This run uses the ASAP7 PDK with modified .lib files. The gates' delay, capacitance and power values were changed, so the results differ from those of the original ASAP7. The other PDK files (.lef, .gds, wire RC) are unchanged.

--- src/rtl/sgpio_rx_decoder_if.sv ---
// SGPIO target bundle: serial stream from the initiator plus the decoded LED/status outputs.
interface sgpio_rx_decoder_if #(
  parameter int HDD_NUM = 36
);
  logic               SGPIO_CK;
  logic               SGPIO_LD;
  logic               SGPIO_DATA;
  logic [HDD_NUM-1:0] DRV_ACT_LED_N;
  logic [HDD_NUM-1:0] DRV_LOC_LED;
  logic [HDD_NUM-1:0] DRV_FAIL_LED;
  logic               LINK_OK;
  logic               FRAME_ERR;
  logic [7:0]         ERR_CNT;

  modport master (
    output SGPIO_CK, SGPIO_LD, SGPIO_DATA,
    input  DRV_ACT_LED_N, DRV_LOC_LED, DRV_FAIL_LED, LINK_OK, FRAME_ERR, ERR_CNT
  );

  modport slave (
    input  SGPIO_CK, SGPIO_LD, SGPIO_DATA,
    output DRV_ACT_LED_N, DRV_LOC_LED, DRV_FAIL_LED, LINK_OK, FRAME_ERR, ERR_CNT
  );
endinterface

--- src/rtl/sgpio_rx_decoder.sv ---
// Backplane SGPIO target: oversamples CK/LD/DATA, deserialises 3 bits per drive and
// commits whole frames atomically to the LED outputs, with link timeout and error stats.
module sgpio_rx_decoder #(
  parameter int HDD_NUM     = 36,
  parameter int TIMEOUT_CYC = 50000
) (
  input  logic                SYSCLK,
  input  logic                RESET_N,
  sgpio_rx_decoder_if.slave   sgpio
);

  localparam int FW = 3 * HDD_NUM;
  localparam int CW = $clog2(FW + 2);
  localparam int TW = $clog2(TIMEOUT_CYC + 1);
  localparam logic [CW-1:0] CNT_FULL = CW'(FW);
  localparam logic [CW-1:0] CNT_MAX  = CW'(FW + 1);
  localparam logic [TW-1:0] TO_LAST  = TW'(TIMEOUT_CYC - 1);
  localparam logic [TW-1:0] TO_HOLD  = TW'(TIMEOUT_CYC);

  typedef enum logic {ALIGN, SHIFT} state_t;

  logic [1:0] ck_sync_reg, ld_sync_reg, data_sync_reg;
  logic       ck_dly_reg;
  logic       strobe, ld_s, data_s;

  always_ff @(posedge SYSCLK) begin
    if (!RESET_N) begin
      ck_sync_reg   <= '0;
      ld_sync_reg   <= '0;
      data_sync_reg <= '0;
      ck_dly_reg    <= 1'b0;
    end else begin
      ck_sync_reg   <= {ck_sync_reg[0], sgpio.SGPIO_CK};
      ld_sync_reg   <= {ld_sync_reg[0], sgpio.SGPIO_LD};
      data_sync_reg <= {data_sync_reg[0], sgpio.SGPIO_DATA};
      ck_dly_reg    <= ck_sync_reg[1];
    end
  end

  // Falling CK edge lands mid-bit, where LD/DATA are stable.
  assign strobe = ck_dly_reg & ~ck_sync_reg[1];
  assign ld_s   = ld_sync_reg[1];
  assign data_s = data_sync_reg[1];

  state_t             state_reg, state_next;
  logic [CW-1:0]      cnt_reg, cnt_next, cnt_inc;
  logic [FW-1:0]      shift_reg, shift_next, shift_in;
  logic [TW-1:0]      to_reg, to_next;
  logic [HDD_NUM-1:0] act_n_reg, act_n_next;
  logic [HDD_NUM-1:0] loc_reg, loc_next;
  logic [HDD_NUM-1:0] fail_reg, fail_next;
  logic               link_reg, link_next;
  logic               ferr_reg, ferr_next;
  logic [7:0]         errcnt_reg, errcnt_next;
  logic               timeout_hit;
  logic [HDD_NUM-1:0] act_bits, loc_bits, fail_bits;

  assign shift_in = {data_s, shift_reg[FW-1:1]};

  // Drive fields as they will sit once the current bit is shifted in.
  for (genvar gi = 0; gi < HDD_NUM; gi++) begin : g_fields
    assign act_bits[gi]  = shift_in[3*gi];
    assign loc_bits[gi]  = shift_in[3*gi+1];
    assign fail_bits[gi] = shift_in[3*gi+2];
  end

  assign cnt_inc     = (cnt_reg == CNT_MAX) ? cnt_reg : cnt_reg + 1'b1;
  assign timeout_hit = !strobe && (to_reg == TO_LAST);

  always_comb begin
    state_next  = state_reg;
    cnt_next    = cnt_reg;
    shift_next  = shift_reg;
    act_n_next  = act_n_reg;
    loc_next    = loc_reg;
    fail_next   = fail_reg;
    link_next   = link_reg;
    ferr_next   = 1'b0;
    errcnt_next = errcnt_reg;
    to_next     = to_reg;

    if (strobe) begin
      to_next = '0;
    end else if (to_reg != TO_HOLD) begin
      to_next = to_reg + 1'b1;
    end

    case (state_reg)
      ALIGN: begin
        if (strobe && ld_s) begin
          state_next = SHIFT;
          cnt_next   = '0;
        end
      end
      SHIFT: begin
        if (strobe) begin
          shift_next = shift_in;
          cnt_next   = cnt_inc;
          if (ld_s) begin
            cnt_next = '0;
            if (cnt_inc == CNT_FULL) begin
              act_n_next = ~act_bits;
              loc_next   = loc_bits;
              fail_next  = fail_bits;
              link_next  = 1'b1;
            end else begin
              ferr_next = 1'b1;
              if (errcnt_reg != 8'hFF) errcnt_next = errcnt_reg + 8'd1;
            end
          end
        end
      end
      default: state_next = ALIGN;
    endcase

    if (timeout_hit) begin
      state_next = ALIGN;
      cnt_next   = '0;
      link_next  = 1'b0;
      act_n_next = '1;
      loc_next   = '0;
      fail_next  = '0;
    end
  end

  always_ff @(posedge SYSCLK) begin
    if (!RESET_N) begin
      state_reg  <= ALIGN;
      cnt_reg    <= '0;
      shift_reg  <= '0;
      to_reg     <= '0;
      act_n_reg  <= '1;
      loc_reg    <= '0;
      fail_reg   <= '0;
      link_reg   <= 1'b0;
      ferr_reg   <= 1'b0;
      errcnt_reg <= '0;
    end else begin
      state_reg  <= state_next;
      cnt_reg    <= cnt_next;
      shift_reg  <= shift_next;
      to_reg     <= to_next;
      act_n_reg  <= act_n_next;
      loc_reg    <= loc_next;
      fail_reg   <= fail_next;
      link_reg   <= link_next;
      ferr_reg   <= ferr_next;
      errcnt_reg <= errcnt_next;
    end
  end

  assign sgpio.DRV_ACT_LED_N = act_n_reg;
  assign sgpio.DRV_LOC_LED   = loc_reg;
  assign sgpio.DRV_FAIL_LED  = fail_reg;
  assign sgpio.LINK_OK       = link_reg;
  assign sgpio.FRAME_ERR     = ferr_reg;
  assign sgpio.ERR_CNT       = errcnt_reg;

endmodule

--- src/flat_wrapper.sv ---
// flat-port wrapper written by rule: the top's interface ports become plain ports
module sgpio_rx_decoder_flat 
#(
  parameter int HDD_NUM     = 36,
  parameter int TIMEOUT_CYC = 50000
)
  (SYSCLK, RESET_N, sgpio_SGPIO_CK, sgpio_SGPIO_LD, sgpio_SGPIO_DATA, sgpio_DRV_ACT_LED_N, sgpio_DRV_LOC_LED, sgpio_DRV_FAIL_LED, sgpio_LINK_OK, sgpio_FRAME_ERR, sgpio_ERR_CNT);
  sgpio_rx_decoder_if #(.HDD_NUM(HDD_NUM)) sgpio_i ();
  input  logic SYSCLK;
  input  logic RESET_N;
  input wire logic [$bits(sgpio_i.SGPIO_CK)-1:0] sgpio_SGPIO_CK;
  input wire logic [$bits(sgpio_i.SGPIO_LD)-1:0] sgpio_SGPIO_LD;
  input wire logic [$bits(sgpio_i.SGPIO_DATA)-1:0] sgpio_SGPIO_DATA;
  output wire logic [$bits(sgpio_i.DRV_ACT_LED_N)-1:0] sgpio_DRV_ACT_LED_N;
  output wire logic [$bits(sgpio_i.DRV_LOC_LED)-1:0] sgpio_DRV_LOC_LED;
  output wire logic [$bits(sgpio_i.DRV_FAIL_LED)-1:0] sgpio_DRV_FAIL_LED;
  output wire logic [$bits(sgpio_i.LINK_OK)-1:0] sgpio_LINK_OK;
  output wire logic [$bits(sgpio_i.FRAME_ERR)-1:0] sgpio_FRAME_ERR;
  output wire logic [$bits(sgpio_i.ERR_CNT)-1:0] sgpio_ERR_CNT;
  assign sgpio_i.SGPIO_CK = sgpio_SGPIO_CK;
  assign sgpio_i.SGPIO_LD = sgpio_SGPIO_LD;
  assign sgpio_i.SGPIO_DATA = sgpio_SGPIO_DATA;
  assign sgpio_DRV_ACT_LED_N = sgpio_i.DRV_ACT_LED_N;
  assign sgpio_DRV_LOC_LED = sgpio_i.DRV_LOC_LED;
  assign sgpio_DRV_FAIL_LED = sgpio_i.DRV_FAIL_LED;
  assign sgpio_LINK_OK = sgpio_i.LINK_OK;
  assign sgpio_FRAME_ERR = sgpio_i.FRAME_ERR;
  assign sgpio_ERR_CNT = sgpio_i.ERR_CNT;
  sgpio_rx_decoder #(.HDD_NUM(HDD_NUM), .TIMEOUT_CYC(TIMEOUT_CYC)) u_core (.SYSCLK(SYSCLK), .RESET_N(RESET_N), .sgpio(sgpio_i));
endmodule
--- config.mk ---
export PLATFORM = asap7
export DESIGN_NAME = sgpio_rx_decoder_flat
export DESIGN_NICKNAME = d
export VERILOG_FILES = /design/src/rtl/sgpio_rx_decoder_if.sv /design/src/rtl/sgpio_rx_decoder.sv /design/src/flat_wrapper.sv
export SDC_FILE = /design/constraint.sdc
export NUM_CORES = 1
export LEC_CHECK = 0
export ABC_AREA = 1
export BC_NLDM_LIB_FILES = /design/modified/asap7sc7p5t_AO_RVT_FF_nldm_211120.lib /design/modified/asap7sc7p5t_INVBUF_RVT_FF_nldm_220122.lib /design/modified/asap7sc7p5t_OA_RVT_FF_nldm_211120.lib /design/modified/asap7sc7p5t_SIMPLE_RVT_FF_nldm_211120.lib /design/modified/asap7sc7p5t_SEQ_RVT_FF_nldm_220123.lib
export BUFFER_PORTS_ARGS = -buffer_cell BUFx2_ASAP7_75t_R
export CELL_PAD_IN_SITES_DETAIL_PLACEMENT = 0
export CELL_PAD_IN_SITES_GLOBAL_PLACEMENT = 1
export CORE_MARGIN = 1
export CORE_UTILIZATION = 48
export CORNER = BC
export CTS_CLUSTER_DIAMETER = 20
export DETAILED_ROUTE_END_ITERATION = 8
export GPL_TIMING_DRIVEN = 0
export PLACE_DENSITY_LB_ADDON = 0.1
export SYNTH_ARGS = -nofsm -noshare
export SYNTH_HDL_FRONTEND = slang
export SYNTH_SLANG_ARGS = --single-unit
--- constraint.sdc ---
# times in ps, capacitances in fF
create_clock -name SYSCLK -period 230 [get_ports SYSCLK]
set_input_delay 11.5 -clock SYSCLK [delete_from_list [all_inputs] [get_ports SYSCLK]]
set_output_delay 11.5 -clock SYSCLK [all_outputs]
set_load 2 [all_outputs]
--- asap7_excerpts/config.mk ---
# From asap7/config.mk (excerpt)
# The design's config.mk overrides what is set with ?=.
export DONT_USE_CELLS          = *x1p*_ASAP7* *xp*_ASAP7*
export DONT_USE_CELLS          += SDF* ICG*
export IO_PLACER_H             ?= M4
export IO_PLACER_V             ?= M5
export PLACE_DENSITY ?= 0.60
export MIN_ROUTING_LAYER       ?= M2
export MIN_CLK_ROUTING_LAYER   ?= M4
export MAX_ROUTING_LAYER       ?= M7
--- asap7_excerpts/tech.lef ---
# From asap7/lef/asap7_tech_1x_201209.lef (excerpt)
LAYER M1
  TYPE ROUTING ;
  DIRECTION VERTICAL ;
  PITCH 0.036 ;
  WIDTH 0.018 ;
END M1
LAYER M2
  TYPE ROUTING ;
  DIRECTION HORIZONTAL ;
  WIDTH 0.018 ;
  PITCH 0.045 0.036 ;
END M2
LAYER M3
  TYPE ROUTING ;
  DIRECTION VERTICAL ;
  PITCH 0.036 ;
  WIDTH 0.018 ;
END M3
LAYER M4
  TYPE ROUTING ;
  DIRECTION HORIZONTAL ;
  PITCH 0.048 ;
  WIDTH 0.024 ;
END M4
LAYER M5
  TYPE ROUTING ;
  DIRECTION VERTICAL ;
  PITCH 0.048 ;
  WIDTH 0.024 ;
END M5
LAYER M6
  TYPE ROUTING ;
  DIRECTION HORIZONTAL ;
  PITCH 0.064 ;
  WIDTH 0.032 ;
END M6
LAYER M7
  TYPE ROUTING ;
  DIRECTION VERTICAL ;
  PITCH 0.064 ;
  WIDTH 0.032 ;
  TYPE ROUTING ;
  DIRECTION VERTICAL ;
END M7
# From asap7/lef/asap7sc7p5t_28_R_1x_220121a.lef (excerpt)
SITE asap7sc7p5t
  CLASS CORE ;
  SIZE 0.054 BY 0.270 ;
END asap7sc7p5t
--- asap7_excerpts/setRC.tcl ---
# From asap7/setRC.tcl (excerpt)
# Resistance in kohm and capacitance in fF, per um of wire. Final timing uses extracted values instead.
set_layer_rc -layer M2 -resistance 4.62311E-02 -capacitance 1.84542E-01
set_layer_rc -layer M3 -resistance 3.63251E-02 -capacitance 1.53955E-01
set_layer_rc -layer M4 -resistance 2.03083E-02 -capacitance 1.89434E-01
set_layer_rc -layer M5 -resistance 1.93005E-02 -capacitance 1.71593E-01
set_layer_rc -layer M6 -resistance 1.18619E-02 -capacitance 1.76146E-01
set_layer_rc -layer M7 -resistance 1.25311E-02 -capacitance 1.47030E-01
set_wire_rc -signal -resistance 3.23151E-02 -capacitance 1.73323E-01
set_wire_rc -clock -resistance 5.13971E-02 -capacitance 1.44549E-01
--- asap7_excerpts/modified/cells.lib ---
/* modified .lib (not the original values) */
/* An excerpt, not the whole library; the values are the modified ones that the flow read. It holds,
   for a selection of cell families, the type with the most instances after synthesis of run 1. It
   also covers part of the worst setup path after synthesis of run 1. Some of that path's arcs have
   their delay table, with only the index points near the path's slews and loads. Further tables are
   examples, with their first few index points only. Units and nominal conditions, the same in each
   file, are given once. Other cells, attributes and tables are omitted. */
/* /design/modified/asap7sc7p5t_AO_RVT_FF_nldm_211120.lib (modified) */
library (asap7sc7p5t_AO_RVT_FF_nldm_211120) {
  delay_model : table_lookup;
  capacitive_load_unit (1,ff);
  leakage_power_unit : "1pW";
  time_unit : "1ps";
  voltage_unit : "1V";
  nom_voltage : 0.77;
  lu_table_template (delay_template_7x7_x1) {
    variable_1 : input_net_transition;
    variable_2 : total_output_net_capacitance;
  }
  power_lut_template (power_template_7x7_x1) {
    variable_1 : input_transition_time;
    variable_2 : total_output_net_capacitance;
  }
  cell (AOI21x1_ASAP7_75t_R) {
    area : 0.11664;
    leakage_power () {
      value : 72.7133;
    }
    pin (Y) {
      direction : output;
      function : "(!A1 * !B) + (!A2 * !B)";
      timing () {
        related_pin : "A2";
        timing_sense : negative_unate;
        timing_type : combinational;
        cell_rise (delay_template_7x7_x1) {
          index_1 ("5, 10, 20");
          index_2 ("0.36, 0.72, 1.44");
          values ( \
            "7.47952, 8.56082, 10.6649", \
            "8.77507, 9.91627, 12.049", \
            "10.6163, 11.9605, 14.4246" \
          );
        }
      }
      internal_power () {
        related_pin : "B";
        when : "(!A1 * !A2)";
        rise_power (power_template_7x7_x1) {
          index_1 ("5, 10");
          index_2 ("0.36, 0.72");
          values ( \
            "0.217616, 0.22082", \
            "0.213954, 0.215731" \
          );
        }
      }
    }
    pin (A1) {
      direction : input;
      capacitance : 1.06622;
    }
    pin (A2) {
      direction : input;
      capacitance : 0.937202;
    }
    pin (B) {
      direction : input;
      capacitance : 1.06779;
    }
  }
}
/* /design/modified/asap7sc7p5t_INVBUF_RVT_FF_nldm_220122.lib (modified) */
library (asap7sc7p5t_INVBUF_RVT_FF_nldm_211120) {
  lu_table_template (delay_template_7x7_x1) {
    variable_1 : input_net_transition;
    variable_2 : total_output_net_capacitance;
  }
  cell (BUFx2_ASAP7_75t_R) {
    area : 0.0729;
    leakage_power () {
      value : 59.1454;
    }
    pin (Y) {
      direction : output;
      function : "A";
    }
    pin (A) {
      direction : input;
      capacitance : 0.571272;
    }
  }
  cell (BUFx6f_ASAP7_75t_R) {
    area : 0.1458;
    pin (Y) {
      direction : output;
      function : "A";
      timing () {
        related_pin : "A";
        timing_sense : positive_unate;
        timing_type : combinational;
        cell_fall (delay_template_7x7_x1) {
          index_1 ("5, 10, 20, 40");
          index_2 ("5.76, 11.52");
          values ( \
            "14.7552, 17.7974", \
            "16.6324, 19.697", \
            "20.074, 23.0825", \
            "25.0749, 28.2229" \
          );
        }
      }
    }
    pin (A) {
      direction : input;
      capacitance : 1.31983;
    }
  }
  cell (INVx1_ASAP7_75t_R) {
    area : 0.04374;
    leakage_power () {
      value : 30.3331;
    }
    pin (Y) {
      direction : output;
      function : "!A";
    }
    pin (A) {
      direction : input;
      capacitance : 0.587996;
    }
  }
  cell (INVx2_ASAP7_75t_R) {
    area : 0.05832;
    pin (Y) {
      direction : output;
      function : "!A";
      timing () {
        related_pin : "A";
        timing_sense : negative_unate;
        timing_type : combinational;
        cell_rise (delay_template_7x7_x1) {
          index_1 ("10, 20, 40, 80");
          index_2 ("2.88, 5.76");
          values ( \
            "11.0028, 15.9062", \
            "14.5291, 20.4322", \
            "19.2869, 27.2965", \
            "26.0118, 36.6787" \
          );
        }
      }
    }
    pin (A) {
      direction : input;
      capacitance : 1.13559;
    }
  }
}
/* /design/modified/asap7sc7p5t_OA_RVT_FF_nldm_211120.lib (modified) */
library (asap7sc7p5t_OA_RVT_FF_nldm_211120) {
  lu_table_template (delay_template_7x7_x1) {
    variable_1 : input_net_transition;
    variable_2 : total_output_net_capacitance;
  }
  cell (OA211x2_ASAP7_75t_R) {
    area : 0.11664;
    leakage_power () {
      value : 99.9817;
    }
    pin (Y) {
      direction : output;
      function : "(A1 * B * C) + (A2 * B * C)";
      timing () {
        related_pin : "A1";
        timing_sense : positive_unate;
        timing_type : combinational;
        cell_rise (delay_template_7x7_x1) {
          index_1 ("5, 10, 20");
          index_2 ("1.44, 2.88, 5.76");
          values ( \
            "24.9731, 28.6941, 34.8398", \
            "26.8045, 30.4021, 36.5773", \
            "30.3306, 34.0155, 40.1675" \
          );
        }
      }
    }
    pin (A1) {
      direction : input;
      capacitance : 0.395051;
    }
    pin (A2) {
      direction : input;
      capacitance : 0.416406;
    }
    pin (B) {
      direction : input;
      capacitance : 0.319022;
    }
    pin (C) {
      direction : input;
      capacitance : 0.326501;
    }
  }
}
/* /design/modified/asap7sc7p5t_SIMPLE_RVT_FF_nldm_211120.lib (modified) */
library (asap7sc7p5t_SIMPLE_RVT_FF_nldm_250407) {
  lu_table_template (delay_template_7x7) {
    variable_1 : input_net_transition;
    variable_2 : total_output_net_capacitance;
  }
  power_lut_template (power_template_7x7) {
    variable_1 : input_transition_time;
    variable_2 : total_output_net_capacitance;
  }
  cell (AND2x2_ASAP7_75t_R) {
    area : 0.08748;
    cell_leakage_power : 62.1449;
    leakage_power () {
      value : 62.1449;
    }
    pin (Y) {
      direction : output;
      function : "(A * B)";
      timing () {
        related_pin : "A";
        timing_sense : positive_unate;
        timing_type : combinational;
        cell_rise (delay_template_7x7) {
          index_1 ("5, 10, 20");
          index_2 ("1.44, 2.88");
          values ( \
            "19.2043, 22.4927", \
            "20.4862, 23.7714", \
            "22.7738, 26.0765" \
          );
        }
      }
    }
    pin (A) {
      direction : input;
      capacitance : 0.520285;
    }
    pin (B) {
      direction : input;
      capacitance : 0.53085;
    }
  }
  cell (NAND2x1_ASAP7_75t_R) {
    area : 0.08748;
    cell_leakage_power : 50.3857;
    leakage_power () {
      value : 50.3857;
    }
    pin (Y) {
      direction : output;
      function : "(!A) + (!B)";
      internal_power () {
        related_pin : "B";
        rise_power (power_template_7x7) {
          index_1 ("5, 10, 20");
          index_2 ("0.72, 1.44, 2.88");
          values ( \
            "0.274532, 0.300152, 0.323594", \
            "0.250389, 0.272617, 0.298472", \
            "0.241854, 0.255152, 0.272991" \
          );
        }
      }
    }
    pin (A) {
      direction : input;
      capacitance : 0.830815;
    }
    pin (B) {
      direction : input;
      capacitance : 0.832023;
    }
  }
  cell (NAND2x2_ASAP7_75t_R) {
    area : 0.1458;
    pin (Y) {
      direction : output;
      function : "(!A) + (!B)";
      timing () {
        related_pin : "A";
        timing_sense : negative_unate;
        timing_type : combinational;
        cell_rise (delay_template_7x7) {
          index_1 ("20, 40, 80");
          index_2 ("5.76, 11.52");
          values ( \
            "24.2093, 34.2044", \
            "32.0749, 43.2369", \
            "43.3425, 57.9677" \
          );
        }
      }
    }
    pin (A) {
      direction : input;
      capacitance : 1.6163;
    }
    pin (B) {
      direction : input;
      capacitance : 1.71076;
    }
  }
  cell (NOR2x1_ASAP7_75t_R) {
    area : 0.08748;
    cell_leakage_power : 23.3952;
    leakage_power () {
      value : 23.3952;
    }
    pin (Y) {
      direction : output;
      function : "(!A * !B)";
    }
    pin (A) {
      direction : input;
      capacitance : 0.871552;
    }
    pin (B) {
      direction : input;
      capacitance : 0.883352;
    }
  }
  cell (NOR3x1_ASAP7_75t_R) {
    area : 0.16038;
    pin (Y) {
      direction : output;
      function : "(!A * !B * !C)";
      timing () {
        related_pin : "A";
        timing_sense : negative_unate;
        timing_type : combinational;
        cell_fall (delay_template_7x7) {
          index_1 ("20, 40");
          index_2 ("1.44, 2.88");
          values ( \
            "12.9949, 17.2769", \
            "16.4532, 22.01" \
          );
        }
      }
    }
    pin (A) {
      direction : input;
      capacitance : 1.14818;
    }
    pin (B) {
      direction : input;
      capacitance : 1.11719;
    }
    pin (C) {
      direction : input;
      capacitance : 1.08576;
    }
  }
  cell (OR5x1_ASAP7_75t_R) {
    area : 0.11664;
    cell_leakage_power : 64.7369;
    leakage_power () {
      value : 64.7369;
    }
    pin (Y) {
      direction : output;
      function : "(A) + (B) + (C) + (D) + (E)";
      timing () {
        related_pin : "A";
        timing_sense : positive_unate;
        timing_type : combinational;
        cell_rise (delay_template_7x7) {
          index_1 ("5, 10, 20");
          index_2 ("0.72, 1.44");
          values ( \
            "9.97256, 11.7543", \
            "11.2362, 13.0178", \
            "13.3266, 15.1272" \
          );
        }
      }
    }
    pin (A) {
      direction : input;
      capacitance : 0.590034;
    }
    pin (B) {
      direction : input;
      capacitance : 0.543377;
    }
    pin (C) {
      direction : input;
      capacitance : 0.541293;
    }
    pin (D) {
      direction : input;
      capacitance : 0.541715;
    }
    pin (E) {
      direction : input;
      capacitance : 0.584115;
    }
  }
  cell (XOR2x2_ASAP7_75t_R) {
    area : 0.16038;
    cell_leakage_power : 145.102;
    leakage_power () {
      value : 145.102;
    }
    pin (Y) {
      direction : output;
      function : "(A * !B) + (!A * B)";
      timing () {
        related_pin : "A";
        timing_sense : non_unate;
        timing_type : combinational;
        cell_rise (delay_template_7x7) {
          index_1 ("5, 10");
          index_2 ("1.44, 2.88, 5.76");
          values ( \
            "33.3287, 37.0587, 43.4084", \
            "35.4458, 39.1818, 45.5302" \
          );
        }
      }
    }
    pin (A) {
      direction : input;
      capacitance : 0.766786;
    }
    pin (B) {
      direction : input;
      capacitance : 0.83294;
    }
  }
}
/* /design/modified/asap7sc7p5t_SEQ_RVT_FF_nldm_220123.lib (modified) */
library (asap7sc7p5t_SEQ_RVT_FF_nldm_220123) {
  lu_table_template (delay_template_7x7) {
    variable_1 : input_net_transition;
    variable_2 : total_output_net_capacitance;
  }
  power_lut_template (passive_power_template_7x1) {
    variable_1 : input_transition_time;
  }
  cell (DFFHQNx1_ASAP7_75t_R) {
    area : 0.2916;
    leakage_power () {
      value : 113.024;
    }
    pin (QN) {
      direction : output;
      function : "IQN";
      timing () {
        related_pin : "CLK";
        timing_sense : non_unate;
        timing_type : rising_edge;
        cell_fall (delay_template_7x7) {
          index_1 ("5, 10");
          index_2 ("0.72, 1.44, 2.88, 5.76");
          values ( \
            "38.6652, 42.9468, 49.8786, 60.5106", \
            "40.4952, 44.7805, 51.714, 62.3448" \
          );
        }
      }
    }
    pin (CLK) {
      direction : input;
      capacitance : 0.375847;
      internal_power () {
        when : "(!D * !QN)";
        fall_power (passive_power_template_7x1) {
          index_1 ("5, 10, 20");
          values ( \
            "0.627747, 0.62268, 0.61817" \
          );
        }
      }
    }
    pin (D) {
      direction : input;
      capacitance : 0.447372;
    }
    ff (IQN,IQNN) {
      clocked_on : "CLK";
      next_state : "!D";
    }
  }
}
(results with the modified .lib)
# Word level (Yosys, flattened, before mapping)
# Index checks and enable logic that the tools add are counted.
# totals
reg_bits	257
inputBits	5
output_inout_bits	118
elab_cells	48
# op_classes
add_sub_neg	3
n_eq_ne	7
muxes	8
bitwise	6
n_reduce_logical	10
# ops
op	n
36-bit NOT	1
7-bit two-way mux	4
16-bit by 1-bit adder with 16-bit output (second input constant)	1
16-bit == test (second input constant)	1
16-bit inequality test (second input constant)	1
7-bit == test (second input constant)	2
7-bit case mux with 2 select lines	1
8-bit by 1-bit adder with 8-bit output (second input constant)	1
8-bit inequality test (second input constant)	1
4-bit AND reduction	2
7-bit by 1-bit adder with 7-bit output (second input constant)	1
5-bit AND reduction	1
2-bit by 1-bit inequality test with 1-bit output (second input constant)	2
1-bit NOT	4
2-bit AND reduction	2
2-bit OR reduction	2
1-bit two-way mux	3
1-bit logical AND	2
1-bit bitwise AND	1
1-bit logical NOT	1

# Logic depth before layout (Yosys ltp)
# Gate-level depths: netlist of run 1.
# depth
word_depth	5
mapped_depth	9
depth_no_buf	7

# Worst setup path after synthesis of run 1
# OpenSTA, ideal clock, no wires.
# synth_timing
kind	reg2reg
startpoint	register u_core.cnt_reg[4]
endpoint	register u_core.loc_reg[25], in the netlist u_core.sgpio.DRV_LOC_LED[25]
setup_ps	14.5
arrival_time_ps	197.7
required_time_ps	215.5
slack_ps	17.8
path_stages_with_launch	9
n_path_buf	2
period_less_slack_ps	212.2
path_cell_list	DFFHQNx1 INVx2 NOR3x1 NAND2x2 NOR3x2 BUFx6f BUFx6f AOI21x1 NOR3x1
# synth_between
elab_chain_cells	4
word_cells_on_any_way	5
cone_classes	add/sub (1); eq/ne (2); mux (1); reduce/logical (1)
# synth_lines
element	line_no	text
start, declared	sgpio_rx_decoder.sv:46	logic [CW-1:0] cnt_reg, cnt_next, cnt_inc;
start signal, assigned	sgpio_rx_decoder.sv:140	cnt_reg <= cnt_next;
7-bit by 1-bit adder with 7-bit output or 7-bit == test (tied branches)	sgpio_rx_decoder.sv:67	assign cnt_inc = (cnt_reg == CNT_MAX) ? cnt_reg : cnt_reg + 1'b1;
7-bit two-way mux (*)	sgpio_rx_decoder.sv:67	
7-bit == test (*)	sgpio_rx_decoder.sv:101	if (cnt_inc == CNT_FULL) begin
4-bit AND reduction (no source line) (*)	n/a	
end signal, assigned	sgpio_rx_decoder.sv:144	loc_reg <= loc_next;
end, declared	sgpio_rx_decoder.sv:50	logic [HDD_NUM-1:0] loc_reg, loc_next;
# Mark *: on every way between the ends. The rest lies on a longest branch, timed or not.
# A chain may end at the register's enable or synchronous reset.

# Final worst setup path of run 1
# layout_timing
startpoint	register u_core.ck_sync_reg[1]
endpoint	register u_core.loc_reg[12], in the netlist u_core.sgpio.DRV_LOC_LED[12]
# layout_between
elab_chain_cells	5
word_cells_on_any_way	6
cone_classes	bitwise (2); reduce/logical (4)
# layout_lines
element	line_no	text
start, declared	sgpio_rx_decoder.sv:22	logic [1:0] ck_sync_reg, ld_sync_reg, data_sync_reg;
start signal, assigned	sgpio_rx_decoder.sv:33	ck_sync_reg <= {ck_sync_reg[0], sgpio.SGPIO_CK};
1-bit NOT (*)	sgpio_rx_decoder.sv:41	assign strobe = ck_dly_reg & ~ck_sync_reg[1];
1-bit bitwise AND (*)	sgpio_rx_decoder.sv:41	
1-bit logical NOT	sgpio_rx_decoder.sv:68	assign timeout_hit = !strobe && (to_reg == TO_LAST);
1-bit logical AND	sgpio_rx_decoder.sv:68	
2-bit OR reduction (no source line)	n/a	
# Marked as above.

# Cells and area after synthesis of run 1, for the excerpt's cell types
# synth_cell_usage
cell_type	n	total_area_um2
DFFHQNx1	256	74.650
INVx1	250	10.935
BUFx2	172	12.539
NAND2x1	169	14.784
AOI21x1	126	14.697
NOR2x1	115	10.060
OA211x2	107	12.480
NOR3x1	77	12.349
OR5x1	37	4.316
BUFx6f	7	1.021
AND2x2	7	0.612
XOR2x2	6	0.962
INVx2	3	0.175
NAND2x2	2	0.292
other types (16)	85	9.112
total	1419	178.984

# Cell delays on the worst setup path before layout of run 1
# OpenSTA, ideal clock, no wires.
# synth_launch
kind	reg2reg
launch_clock_arrival_ps	0.0
# synth_path_arcs
cell_type	arc	edges	in_slew_ps	fanout	output_load_fF	arc_delay_ps	t_out_ps
DFFHQNx1	CLK->QN	rise->fall	0.0	3	2.77	47.5	47.5
INVx2	A->Y	fall->rise	29.0	4	3.98	19.3	66.8
NOR3x1	A->Y	rise->fall	23.9	1	1.57	14.1	80.9
NAND2x2	A->Y	fall->rise	22.9	10	7.00	27.5	108.4
NOR3x2	C->Y	rise->fall	36.7	7	4.74	23.9	132.3
BUFx6f	A->Y	fall->fall	27.2	10	7.98	23.1	155.4
BUFx6f	A->Y	fall->fall	12.0	10	9.37	19.2	174.6
AOI21x1	A2->Y	fall->rise	12.7	1	1.08	11.6	186.2
NOR3x1	B->Y	rise->fall	17.8	1	0.45	11.5	197.7
# synth_path_end
arrival_time_ps	197.7
required_time_ps	215.5
slack_ps	17.8

(results with the modified .lib)
==> impl_metrics.prom, run 1 <==
# TYPE chip_impl_metric gauge
chip_impl_info{name="status",value="finished, final reports clean"} 1
chip_impl_info{name="yosysMostFrequentCell",value="DFFHQNx1"} 1
chip_impl_metric{name="wl_per_cell",unit="um"} 2.05
chip_impl_metric{name="arrival",unit="ps"} 293
chip_impl_metric{name="synth_fp_nets",unit=""} 1424
chip_impl_info{name="clockRootBuffer",value="BUFx4"} 1
chip_impl_metric{name="grt_pass1_wl",unit="um"} 5610
chip_impl_metric{name="io_pins",unit=""} 123
chip_impl_metric{name="ratio_of_cells_with_drive_above_1_in_the_final_layout",unit=""} 0.338
chip_impl_metric{name="cts.clk_slew.worst_paths",unit="ps"} 13
chip_impl_metric{name="measured_slew_at_the_worst_slew_check_pin",unit="ps"} 64.0
chip_impl_metric{name="worstSkewPairLatency",unit="ps"} 85
chip_impl_metric{name="core.rowCount",unit=""} 71
chip_impl_metric{name="synth.distinct_cells",unit=""} 30
chip_impl_metric{name="setup_viol_count_final",unit=""} 0
chip_impl_info{name="synth.cells.most_frequent",value="DFFHQNx1 (256), INVx1 (250), BUFx2 (172)"} 1
chip_impl_metric{name="static-leakage-power",unit="nW"} 103
chip_impl_metric{name="timing_hold_violations_final",unit=""} 0
chip_impl_metric{name="setup.reg_to_reg.worst_slack",unit="ps"} 7
chip_impl_info{name="min_path_type",value="in -> reg"} 1
chip_impl_metric{name="r2r_cells",unit=""} 8
chip_impl_info{name="synth_area_leaders",value="DFFHQNx1 (42%), NAND2x1 (8.3%), AOI21x1 (8.2%)"} 1
chip_impl_info{name="cts_tree",value="built"} 1
chip_impl_info{name="rr_endpoint",value="u_core.sgpio.DRV_LOC_LED[12]"} 1
chip_impl_metric{name="design.die.area",unit="um2"} 454
chip_impl_info{name="min_from",value="sgpio_SGPIO_LD"} 1
chip_impl_metric{name="vias",unit=""} 11751
chip_impl_metric{name="async_s_r_ff_share_synth",unit=""} 0
chip_impl_metric{name="detailed_place.area",unit="um2"} 192
chip_impl_info{name="holdPathEnd",value="u_core.ld_sync_reg[0]"} 1
chip_impl_metric{name="fin_cells",unit=""} 1761
chip_impl_metric{name="die_y",unit="um"} 21.3
chip_impl_metric{name="global_route.usage.total",unit=""} 0.0951
chip_impl_metric{name="port_buffers",unit=""} 122
chip_impl_metric{name="clock-skew-final",unit="ps"} 6.06
chip_impl_metric{name="syn_area",unit="um2"} 179
chip_impl_info{name="critical_path.endpoint_type",value="flip-flop"} 1
chip_impl_metric{name="finalWeightedCongestion",unit=""} 0.539
chip_impl_metric{name="grt_start_max_net_pins",unit=""} 15
chip_impl_metric{name="critical_path_peak_fanout",unit=""} 10
chip_impl_info{name="timing.critical_path.from",value="u_core.ck_sync_reg[1]"} 1
chip_impl_metric{name="period_share",unit=""} 0.970
chip_impl_metric{name="cts_max_path_buffers",unit=""} 3
chip_impl_metric{name="drt-pass1-iter-count",unit=""} 3
chip_impl_metric{name="post-route-min-period",unit="ps"} 223
chip_impl_metric{name="clock_sinks",unit=""} 256
chip_impl_info{name="setup.worst_path.start_class",value="flip-flop"} 1
chip_impl_metric{name="synth.top_cell.area_share",unit=""} 0.417
chip_impl_metric{name="cts-htree-levels",unit=""} 1
chip_impl_metric{name="via_per_inst",unit=""} 6.67
chip_impl_info{name="synthFlopType",value="DFFHQNx1"} 1
chip_impl_metric{name="wl",unit="um"} 3600
chip_impl_info{name="rr_startpoint",value="u_core.ck_sync_reg[1]"} 1
chip_impl_metric{name="initial_utilization",unit=""} 0.484
chip_impl_metric{name="timing.final.max_slew_violations",unit=""} 0
chip_impl_metric{name="dp_hpwl",unit="um"} 2580
chip_impl_metric{name="chipWidth",unit="um"} 21.3
chip_impl_metric{name="drc",unit=""} 0
chip_impl_metric{name="area_delta_synth_final",unit="%"} 13.3
chip_impl_metric{name="core",unit="um2"} 370
chip_impl_info{name="yosysTopAreaCell",value="DFFHQNx1"} 1
chip_impl_metric{name="finish.instance_area",unit="um2"} 203
chip_impl_metric{name="layout.nets",unit=""} 1602
chip_impl_metric{name="max_cap_viol_count",unit=""} 0
chip_impl_metric{name="synthesis.yosys.warnings",unit=""} 1
chip_impl_metric{name="timing.fmax",unit="MHz"} 4480
chip_impl_metric{name="residual_overflow_from_global_routing",unit=""} 0
chip_impl_info{name="criticalPathCategory",value="reg -> reg"} 1
chip_impl_metric{name="max-slew-margin-rel",unit=""} 0.800
chip_impl_metric{name="grt_pass1_vias",unit=""} 10876
chip_impl_metric{name="endpoint_required_time_on_the_critical_path",unit="ps"} 299
chip_impl_metric{name="syn_area_per_cell",unit="um2"} 0.126
chip_impl_metric{name="first_iter_violations",unit=""} 206
chip_impl_metric{name="hold-path-cell-count",unit=""} 7
chip_impl_metric{name="placedCellCount",unit=""} 1683
chip_impl_metric{name="ys_ff_latch",unit=""} 256
chip_impl_metric{name="power_per_cell_area",unit="nW/um2"} 12800
chip_impl_metric{name="insertedDiodeCount",unit=""} 0
chip_impl_metric{name="largest_register_ffs",unit=""} 107
chip_impl_metric{name="number_of_routed_nets_with_antenna_violations",unit=""} 0
chip_impl_metric{name="number_of_buffers_created_by_cts",unit=""} 28
chip_impl_metric{name="syn_inst",unit=""} 1419
chip_impl_metric{name="seq_area_frac_synth",unit=""} 0.417
chip_impl_metric{name="peakVddDrop",unit="mV"} 4.51
-- worst max-delay path: stages (launching register included) --
cell,delay [ps]
DFFHQNx1,50
INVx2,13
OR4x1,24
BUFx3,25
INVx2,15
BUFx6f,22
BUFx6f,23
AOI21x1,13
NOR3x1,10
-- area by class of cell --
type	count	area (um2)
clock inverters	6	0.656
multi-input cells	708	77.7
repair buffers	148	10.9
fillers	2093	167
well taps	142	4.14
clock buffers	46	6.71
inverters	253	11.1
flip-flops and latches	256	74.6
plain buffers	202	16.9
-- kinds of logic (layout without fill, tap and decap cells) --
kind of cell | after synthesis | in the layout | share of synthesized area
flip-flops | 256 | 256 | 0.417
XOR/XNOR | 7 | 7 | 0.00627
AO/OA/AOI/OAI | 258 | 258 | 0.168
buffers and inverters | 455 | 655 | 0.150
AND/OR/NAND/NOR | 443 | 443 | 0.258
-- per-stage QoR --
stage               worst slack [ps]   util  setup TNS [ps]  hold slack [ps]  power, W
finish                          6.90  0.549               0             8.18   0.00259
global route                  -0.362  0.549          -0.668             4.33   0.00267
CTS                           0.0147  0.544               0             4.24   0.00261
detailed placement             -11.0  0.520            -568             29.1   0.00155
global placement               -11.0  0.520            -532             29.1   0.00155
floorplan                       17.8      -               0             15.1   0.00154
-- power by group --
part,internal (W),switching [W]
Sequential,0.00145,0.00000275
Combinational,0.0000190,0.0000435
Clock,0.000567,0.000516
Total,0.00203,0.000562
-- cell usage in the layout, fill, tap and decap left out, drive strengths merged --
cell     Yosys  routed
OA211      107     107
NOR2       116     116
AOI211       1       1
OR5         37      37
XNOR2        1       1
CKINVDC      0       1
XOR2         6       6
NOR3        78      78
INV        253     258
NAND2      171     171
OAI21       13      13
BUF        202     396
DFFHQN     256     256
OR4          8       8
AND2         7       7
OR3         11      11
OA21         5       5
AOI22        4       4
OR2          6       6
NAND3        3       3
AOI21      126     126
AND3         6       6
AO21         2       2
-- worst max-delay path by stage --
| stage | to | slack, ps | cells past startpoint |
|---|---|---|---|
| after floorplan | u_core.sgpio.DRV_LOC_LED[25] | 18 | 8 |
| after global placement | u_core.sgpio.DRV_LOC_LED[34] | -11 | 8 |
| after detailed placement | u_core.sgpio.DRV_LOC_LED[18] | -11 | 8 |
| after CTS | u_core.shift_reg[106] | 0.01 | 8 |
| after global routing | u_core.sgpio.DRV_LOC_LED[18] | -0.4 | 9 |
| final | u_core.sgpio.DRV_LOC_LED[12] | 7 | 8 |
-- what timing repair did --
action,in CTS,in global routing
pin swaps,2,2
setup endpoints to repair,70,155
setup buffers,2,4
resized for setup,4,35
endpoints found under the hold margin,23,0
gates cloned,0,1
hold buffers,19,0
-- layer usage --
| metal | vias up | wire length (um) | track usage |
|---|---|---|---|
| M1 | 4772 | - | - |
| M2 | 6417 | 1540 | 0.236 |
| M3 | 453 | 1740 | 0.191 |
| M4 | 109 | 232 | 0.0179 |
| M5 | 0 | 91 | 0.0182 |
| M6 | 0 | 0 | 0 |
| M7 | - | 0 | 0 |
(Power assumes the default switching activity.)
==> run 2, diff against run 1 <==
--- a/config.mk
+++ b/config.mk
@@ -16,7 +16,7 @@
 export CTS_CLUSTER_DIAMETER = 20
 export DETAILED_ROUTE_END_ITERATION = 8
 export GPL_TIMING_DRIVEN = 0
-export PLACE_DENSITY_LB_ADDON = 0.1
+export PLACE_DENSITY = 0.83
 export SYNTH_ARGS = -nofsm -noshare
 export SYNTH_HDL_FRONTEND = slang
 export SYNTH_SLANG_ARGS = --single-unit
(results with the modified .lib)
==> impl_metrics.prom, run 2 (synthesis results as in run 1) <==
# TYPE chip_impl_metric gauge
chip_impl_metric{name="via_per_inst",unit=""} 6.69
chip_impl_info{name="clockRootBuffer",value="BUFx4"} 1
chip_impl_metric{name="vias",unit=""} 11766
chip_impl_metric{name="power_per_cell_area",unit="nW/um2"} 12500
chip_impl_info{name="cp_cell_sequence",value="INVx2 > OR3x1 > BUFx3 > BUFx4f > BUFx3 > NAND2x1 > OA211x2 > BUFx2"} 1
chip_impl_metric{name="dp_hpwl",unit="um"} 2550
chip_impl_metric{name="worstSkewPairLatency",unit="ps"} 83
chip_impl_info{name="final_common_cell",value="BUFx2"} 1
chip_impl_metric{name="drt-pass1-iter-count",unit=""} 4
chip_impl_metric{name="critical_path_peak_fanout",unit=""} 10
chip_impl_metric{name="detailed_place.area",unit="um2"} 192
chip_impl_metric{name="post-route-util",unit=""} 0.545
chip_impl_metric{name="die_y",unit="um"} 21.3
chip_impl_metric{name="core",unit="um2"} 370
chip_impl_info{name="setup.worst_path.start_class",value="flip-flop"} 1
chip_impl_info{name="min_path_type",value="in -> reg"} 1
chip_impl_metric{name="global_route.usage.total",unit=""} 0.0913
chip_impl_metric{name="io_pins",unit=""} 123
chip_impl_info{name="cpLargestDelayFamily",value="buffers and inverters"} 1
chip_impl_metric{name="static-leakage-power",unit="nW"} 102
chip_impl_info{name="crit_path_top_delay_cell",value="DFFHQNx1"} 1
chip_impl_metric{name="largest_register_ffs",unit=""} 107
chip_impl_metric{name="max_cap_viol_count",unit=""} 0
chip_impl_metric{name="ratio_of_cells_with_drive_above_1_in_the_final_layout",unit=""} 0.337
chip_impl_metric{name="core.rowCount",unit=""} 71
chip_impl_metric{name="peakVddDrop",unit="mV"} 4.37
chip_impl_metric{name="port_buffers",unit=""} 122
chip_impl_metric{name="measured_slew_at_the_worst_slew_check_pin",unit="ps"} 63.7
chip_impl_metric{name="grt_start_max_net_pins",unit=""} 14
chip_impl_info{name="status",value="finished, final reports clean"} 1
chip_impl_metric{name="area_delta_synth_final",unit="%"} 12.6
chip_impl_metric{name="fin_cells",unit=""} 1758
chip_impl_metric{name="finalWeightedCongestion",unit=""} 0.547
chip_impl_metric{name="timing_hold_violations_final",unit=""} 0
chip_impl_metric{name="wl_per_cell",unit="um"} 2.00
chip_impl_metric{name="timing.fmax",unit="MHz"} 4500
chip_impl_metric{name="delay_contributed_by_the_slowest_stage_of_the_critical_path",unit="ps"} 50
chip_impl_metric{name="period_share",unit=""} 0.966
chip_impl_metric{name="final.fill_count",unit=""} 1963
chip_impl_metric{name="clock-skew-final",unit="ps"} 6.81
chip_impl_metric{name="initial_utilization",unit=""} 0.484
chip_impl_metric{name="insertedDiodeCount",unit=""} 0
chip_impl_metric{name="number_of_buffers_created_by_cts",unit=""} 27
chip_impl_metric{name="layout.nets",unit=""} 1604
chip_impl_metric{name="endpoint_required_time_on_the_critical_path",unit="ps"} 303
chip_impl_info{name="critical_path.endpoint_type",value="flip-flop"} 1
chip_impl_metric{name="number_of_routed_nets_with_antenna_violations",unit=""} 0
chip_impl_metric{name="arrival",unit="ps"} 295
chip_impl_info{name="cts_tree",value="built"} 1
chip_impl_metric{name="post-route-min-period",unit="ps"} 222
chip_impl_metric{name="grt_pass1_wl",unit="um"} 5450
chip_impl_metric{name="cts-htree-levels",unit=""} 1
chip_impl_metric{name="first_iter_violations",unit=""} 263
chip_impl_metric{name="grt_pass1_vias",unit=""} 10838
chip_impl_metric{name="timing.final.max_slew_violations",unit=""} 0
chip_impl_metric{name="residual_overflow_from_global_routing",unit=""} 0
chip_impl_metric{name="setup_viol_count_final",unit=""} 0
chip_impl_metric{name="cts.clk_slew.worst_paths",unit="ps"} 13
chip_impl_metric{name="chipWidth",unit="um"} 21.3
chip_impl_info{name="cpMostUsedCell",value="BUFx3"} 1
chip_impl_info{name="criticalPathCategory",value="reg -> reg"} 1
chip_impl_metric{name="finish.instance_area",unit="um2"} 202
chip_impl_metric{name="critical_path.n_buffers_inverters",unit=""} 5
chip_impl_metric{name="placedCellCount",unit=""} 1683
chip_impl_metric{name="design.die.area",unit="um2"} 454
chip_impl_metric{name="wl",unit="um"} 3510
chip_impl_metric{name="cts_max_path_buffers",unit=""} 3
chip_impl_metric{name="drc",unit=""} 0
chip_impl_info{name="final_cell_mix",value="BUFx2 (308), DFFHQNx1 (256), INVx1 (246)"} 1
chip_impl_metric{name="clock_sinks",unit=""} 256
chip_impl_metric{name="max-slew-margin-rel",unit=""} 0.801
chip_impl_info{name="rsz0062_at_grt",value="false"} 1
## run 2: cell count changes in the layout (fill, tap and decap cells not counted), sizes merged
cell	change
CKINVDC	-1
INV	+1
BUF	-3
## run 2: metal layers
| layer | up-vias | global-route usage | wire length (um) |
|---|---|---|---|
| M7 | - | 0 | 0 |
| M6 | 0 | 0 | 0 |
| M5 | 0 | 0.0156 | 88 |
| M4 | 95 | 0.0213 | 285 |
| M3 | 486 | 0.185 | 1670 |
| M2 | 6413 | 0.222 | 1460 |
| M1 | 4772 | - | - |
## run 2: layout make-up
cell class              count  area [um2]  share of cell area
well taps                 142        4.14              0.0205
plain buffers             202        16.5              0.0820
clock inverters             6       0.408             0.00203
inverters                 253        11.2              0.0554
multi-input cells         708        77.5               0.385
clock buffers              40        6.01              0.0298
flip-flops and latches    256        74.6               0.370
repair buffers            151        11.1              0.0553
## run 2: final timing paths
check | start | end | slack (ps) | depth (start not counted)
max | u_core.ck_sync_reg[1] | u_core.shift_reg[77] | 8 | 8
min | sgpio_SGPIO_DATA | u_core.data_sync_reg[0] | 11 | 7
max reg2reg | u_core.ck_sync_reg[1] | u_core.shift_reg[77] | 8 | 8
min reg2reg | u_core.ld_sync_reg[0] | u_core.ld_sync_reg[1] | 37 | 1
## run 2: what timing repair did
action / in CTS / in global routing
pin swaps: 2 / 1
hold buffers: 19 / 0
resized for setup: 3 / 31
setup endpoints to repair: 50 / 156
endpoints found under the hold margin: 17 / 0
gates cloned: 0 / 1
setup buffers: 3 / 6
## run 2: metrics by stage
stage / total power, W / setup TNS (ps) / hold WS (ps) / worst slack [ps]
floorplan: 0.00154 / 0 / 15.1 / 17.8
global placement: 0.00155 / -280 / 28.7 / -8.82
detailed placement: 0.00155 / -400 / 28.9 / -9.89
CTS: 0.00252 / 0 / 6.00 / 0.0822
global route: 0.00257 / 0 / 5.90 / 0.629
finish: 0.00251 / 0 / 10.7 / 7.85
## run 2: power breakdown
part | switching (W) | internal [W]
clock | 0.000491 | 0.000511
sequential | 0.00000282 | 0.00145
combinational | 0.0000433 | 0.0000186
total | 0.000537 | 0.00198
## run 2: tightest hold or removal path, cell delays in order
cell	delay (ps)
BUFx2	11
BUFx2	13
BUFx2	14
BUFx2	13
BUFx2	13
AND2x2	16
BUFx2	14
==> run 3, diff against run 2 <==
--- a/config.mk
+++ b/config.mk
@@ -8,15 +8,14 @@
 export ABC_AREA = 1
 export BC_NLDM_LIB_FILES = /design/modified/asap7sc7p5t_AO_RVT_FF_nldm_211120.lib /design/modified/asap7sc7p5t_INVBUF_RVT_FF_nldm_220122.lib /design/modified/asap7sc7p5t_OA_RVT_FF_nldm_211120.lib /design/modified/asap7sc7p5t_SIMPLE_RVT_FF_nldm_211120.lib /design/modified/asap7sc7p5t_SEQ_RVT_FF_nldm_220123.lib
 export BUFFER_PORTS_ARGS = -buffer_cell BUFx2_ASAP7_75t_R
-export CELL_PAD_IN_SITES_DETAIL_PLACEMENT = 0
-export CELL_PAD_IN_SITES_GLOBAL_PLACEMENT = 1
 export CORE_MARGIN = 1
-export CORE_UTILIZATION = 48
+export CORE_UTILIZATION = 60
 export CORNER = BC
 export CTS_CLUSTER_DIAMETER = 20
 export DETAILED_ROUTE_END_ITERATION = 8
 export GPL_TIMING_DRIVEN = 0
 export PLACE_DENSITY = 0.83
+export SKIP_LAST_GASP = 1
 export SYNTH_ARGS = -nofsm -noshare
 export SYNTH_HDL_FRONTEND = slang
 export SYNTH_SLANG_ARGS = --single-unit
(results with the modified .lib)
==> impl_metrics.prom, run 3 (synthesis results as in run 1) <==
# TYPE chip_impl_metric gauge
chip_impl_metric{name="ratio_of_cells_with_drive_above_1_in_the_final_layout",unit=""} 0.338
chip_impl_metric{name="power_per_cell_area",unit="nW/um2"} 12300
chip_impl_info{name="final_cell_mix",value="BUFx2 (319), DFFHQNx1 (256), INVx1 (249)"} 1
chip_impl_metric{name="first_iter_violations",unit=""} 292
chip_impl_metric{name="insertedDiodeCount",unit=""} 0
chip_impl_metric{name="setup_slack",unit="ps"} 1.69
chip_impl_metric{name="endpoint_required_time_on_the_critical_path",unit="ps"} 303
chip_impl_metric{name="measured_slew_at_the_worst_slew_check_pin",unit="ps"} 65.0
chip_impl_metric{name="core",unit="um2"} 293
chip_impl_info{name="cts_tree",value="built"} 1
chip_impl_metric{name="layout.nets",unit=""} 1610
chip_impl_metric{name="multi_input_area",unit="um2"} 77.6
chip_impl_metric{name="core.rowCount",unit=""} 63
chip_impl_metric{name="drt-pass1-iter-count",unit=""} 4
chip_impl_metric{name="timing.fmax",unit="MHz"} 4380
chip_impl_info{name="crit_path_top_delay_cell",value="DFFHQNx1"} 1
chip_impl_metric{name="grt_pass1_vias",unit=""} 11116
chip_impl_metric{name="largest_register_ffs",unit=""} 107
chip_impl_metric{name="static-leakage-power",unit="nW"} 102
chip_impl_info{name="status",value="finished, final reports clean"} 1
chip_impl_info{name="cp_cell_sequence",value="INVx1 > OR3x1 > BUFx3 > BUFx3 > BUFx2 > OA211x2 > BUFx2"} 1
chip_impl_metric{name="design.die.area",unit="um2"} 371
chip_impl_metric{name="wl_per_cell",unit="um"} 1.95
chip_impl_metric{name="holdWs",unit="ps"} 10.9
chip_impl_metric{name="cts-htree-levels",unit=""} 1
chip_impl_metric{name="fin_setup_tns",unit="ps"} 0
chip_impl_metric{name="critical_path_peak_fanout",unit=""} 10
chip_impl_metric{name="grt_start_max_net_pins",unit=""} 14
chip_impl_info{name="critical_path.endpoint_type",value="flip-flop"} 1
chip_impl_metric{name="post-route-util",unit=""} 0.686
chip_impl_metric{name="timing_hold_violations_final",unit=""} 0
chip_impl_info{name="min_path_type",value="in -> reg"} 1
chip_impl_metric{name="die_y",unit="um"} 19.3
chip_impl_metric{name="max_cap_viol_count",unit=""} 0
chip_impl_metric{name="wl",unit="um"} 3410
chip_impl_metric{name="post-route-min-period",unit="ps"} 228
chip_impl_metric{name="area_delta_synth_final",unit="%"} 12.3
chip_impl_metric{name="period_share",unit=""} 0.993
chip_impl_metric{name="dp_slack",unit="ps"} -9.19
chip_impl_metric{name="io_pins",unit=""} 123
chip_impl_metric{name="clock_sinks",unit=""} 256
chip_impl_metric{name="dp_hpwl",unit="um"} 2470
chip_impl_info{name="criticalPathCategory",value="reg -> reg"} 1
chip_impl_info{name="rsz0062_at_grt",value="true"} 1
chip_impl_metric{name="setup_viol_count_final",unit=""} 0
chip_impl_metric{name="final.fill_count",unit=""} 1495
chip_impl_metric{name="arrival",unit="ps"} 302
chip_impl_metric{name="number_of_buffers_created_by_cts",unit=""} 26
chip_impl_metric{name="chipWidth",unit="um"} 19.3
chip_impl_metric{name="grt_pass1_wl",unit="um"} 5380
chip_impl_metric{name="initial_utilization",unit=""} 0.611
chip_impl_metric{name="residual_overflow_from_global_routing",unit=""} 0
chip_impl_metric{name="drc",unit=""} 0
chip_impl_metric{name="port_buffers",unit=""} 122
chip_impl_metric{name="worstSkewPairLatency",unit="ps"} 82
chip_impl_metric{name="number_of_routed_nets_with_antenna_violations",unit=""} 0
chip_impl_metric{name="via_per_inst",unit=""} 6.87
chip_impl_metric{name="vias",unit=""} 12017
chip_impl_info{name="final_common_cell",value="BUFx2"} 1
chip_impl_info{name="cpLargestDelayFamily",value="buffers and inverters"} 1
chip_impl_metric{name="clock-skew-final",unit="ps"} 6.22
chip_impl_metric{name="cts_max_path_buffers",unit=""} 3
chip_impl_metric{name="delay_contributed_by_the_slowest_stage_of_the_critical_path",unit="ps"} 49
chip_impl_metric{name="peakVddDrop",unit="mV"} 4.51
chip_impl_metric{name="ff_latch_area",unit="um2"} 74.6
chip_impl_metric{name="max-slew-margin-rel",unit=""} 0.797
chip_impl_metric{name="timing.final.max_slew_violations",unit=""} 0
chip_impl_info{name="setup.worst_path.start_class",value="flip-flop"} 1
chip_impl_metric{name="critical_path.n_buffers_inverters",unit=""} 5
chip_impl_metric{name="global_route.usage.total",unit=""} 0.110
chip_impl_info{name="clockRootBuffer",value="BUFx4"} 1
chip_impl_metric{name="cts.clk_slew.worst_paths",unit="ps"} 13
chip_impl_metric{name="finalWeightedCongestion",unit=""} 0.570
==> run 3: worst reg2reg max path, delay by kind of cell, from the launching register on <==
| kind | cells | stage delay (ps) |
|---|---|---|
| DFF | 1 | 49 |
| AOI/OAI and AO/OA | 1 | 34 |
| buffers and inverters | 5 | 119 |
| and+or+nand+nor | 1 | 19 |
==> run 3: cell type report <==
type	count	area share
buffer	202	0.0806
sequential	256	0.371
timing repair buffer	158	0.0584
inverter	253	0.0553
tap	126	0.0183
clock inverter	3	0.00109
multi-input combinational	708	0.386
clock buffer	43	0.0292
==> run 3: through the flow <==
stage	cell area [um2]	total power, W	std cells
after global routing	201	0.00253	1749
after detailed placement	192	0.00155	1667
after CTS	199	0.00247	1737
after floorplan	179	0.00154	1419
final	201	0.00247	1749
after global placement	192	0.00155	1667
==> run 3: report_power, final <==
part | internal, W | total, W | switching (W)
Sequential | 0.00145 | 0.00145 | 0.00000257
Combinational | 0.0000186 | 0.0000619 | 0.0000432
Clock | 0.000482 | 0.000955 | 0.000474
Total | 0.00195 | 0.00247 | 0.000519
==> run 3: routing by layer <==
metal / wire length (um) / vias up / global-route usage
M7: 0 / - / 0
M6: 0 / 0 / 0
M5: 101 / 0 / 0.0224
M4: 334 / 118 / 0.0257
M3: 1690 / 647 / 0.231
M2: 1280 / 6468 / 0.257
M1: - / 4784 / -
==> run 3: path summary, 6_finish.rpt <==
| check | start | end | slack (ps) | depth (start not counted) |
|---|---|---|---|---|
| setup / recovery | u_core.ck_sync_reg[1] | u_core.shift_reg[78] | 2 | 7 |
| hold reg to reg | u_core.ck_sync_reg[0] | u_core.ck_sync_reg[1] | 36 | 1 |
| setup reg to reg | u_core.ck_sync_reg[1] | u_core.shift_reg[78] | 2 | 7 |
| hold / removal | sgpio_SGPIO_CK | u_core.ck_sync_reg[0] | 11 | 7 |
==> run 3: what timing repair did <==
| action | in CTS | in global routing |
|---|---|---|
| gates cloned | 0 | 1 |
| setup buffers | 5 | 11 |
| hold endpoints to repair | 16 | 0 |
| hold buffers | 19 | 0 |
| endpoints found under the setup margin | 54 | 145 |
| pin swaps | 2 | 2 |
| resized for setup | 1 | 18 |
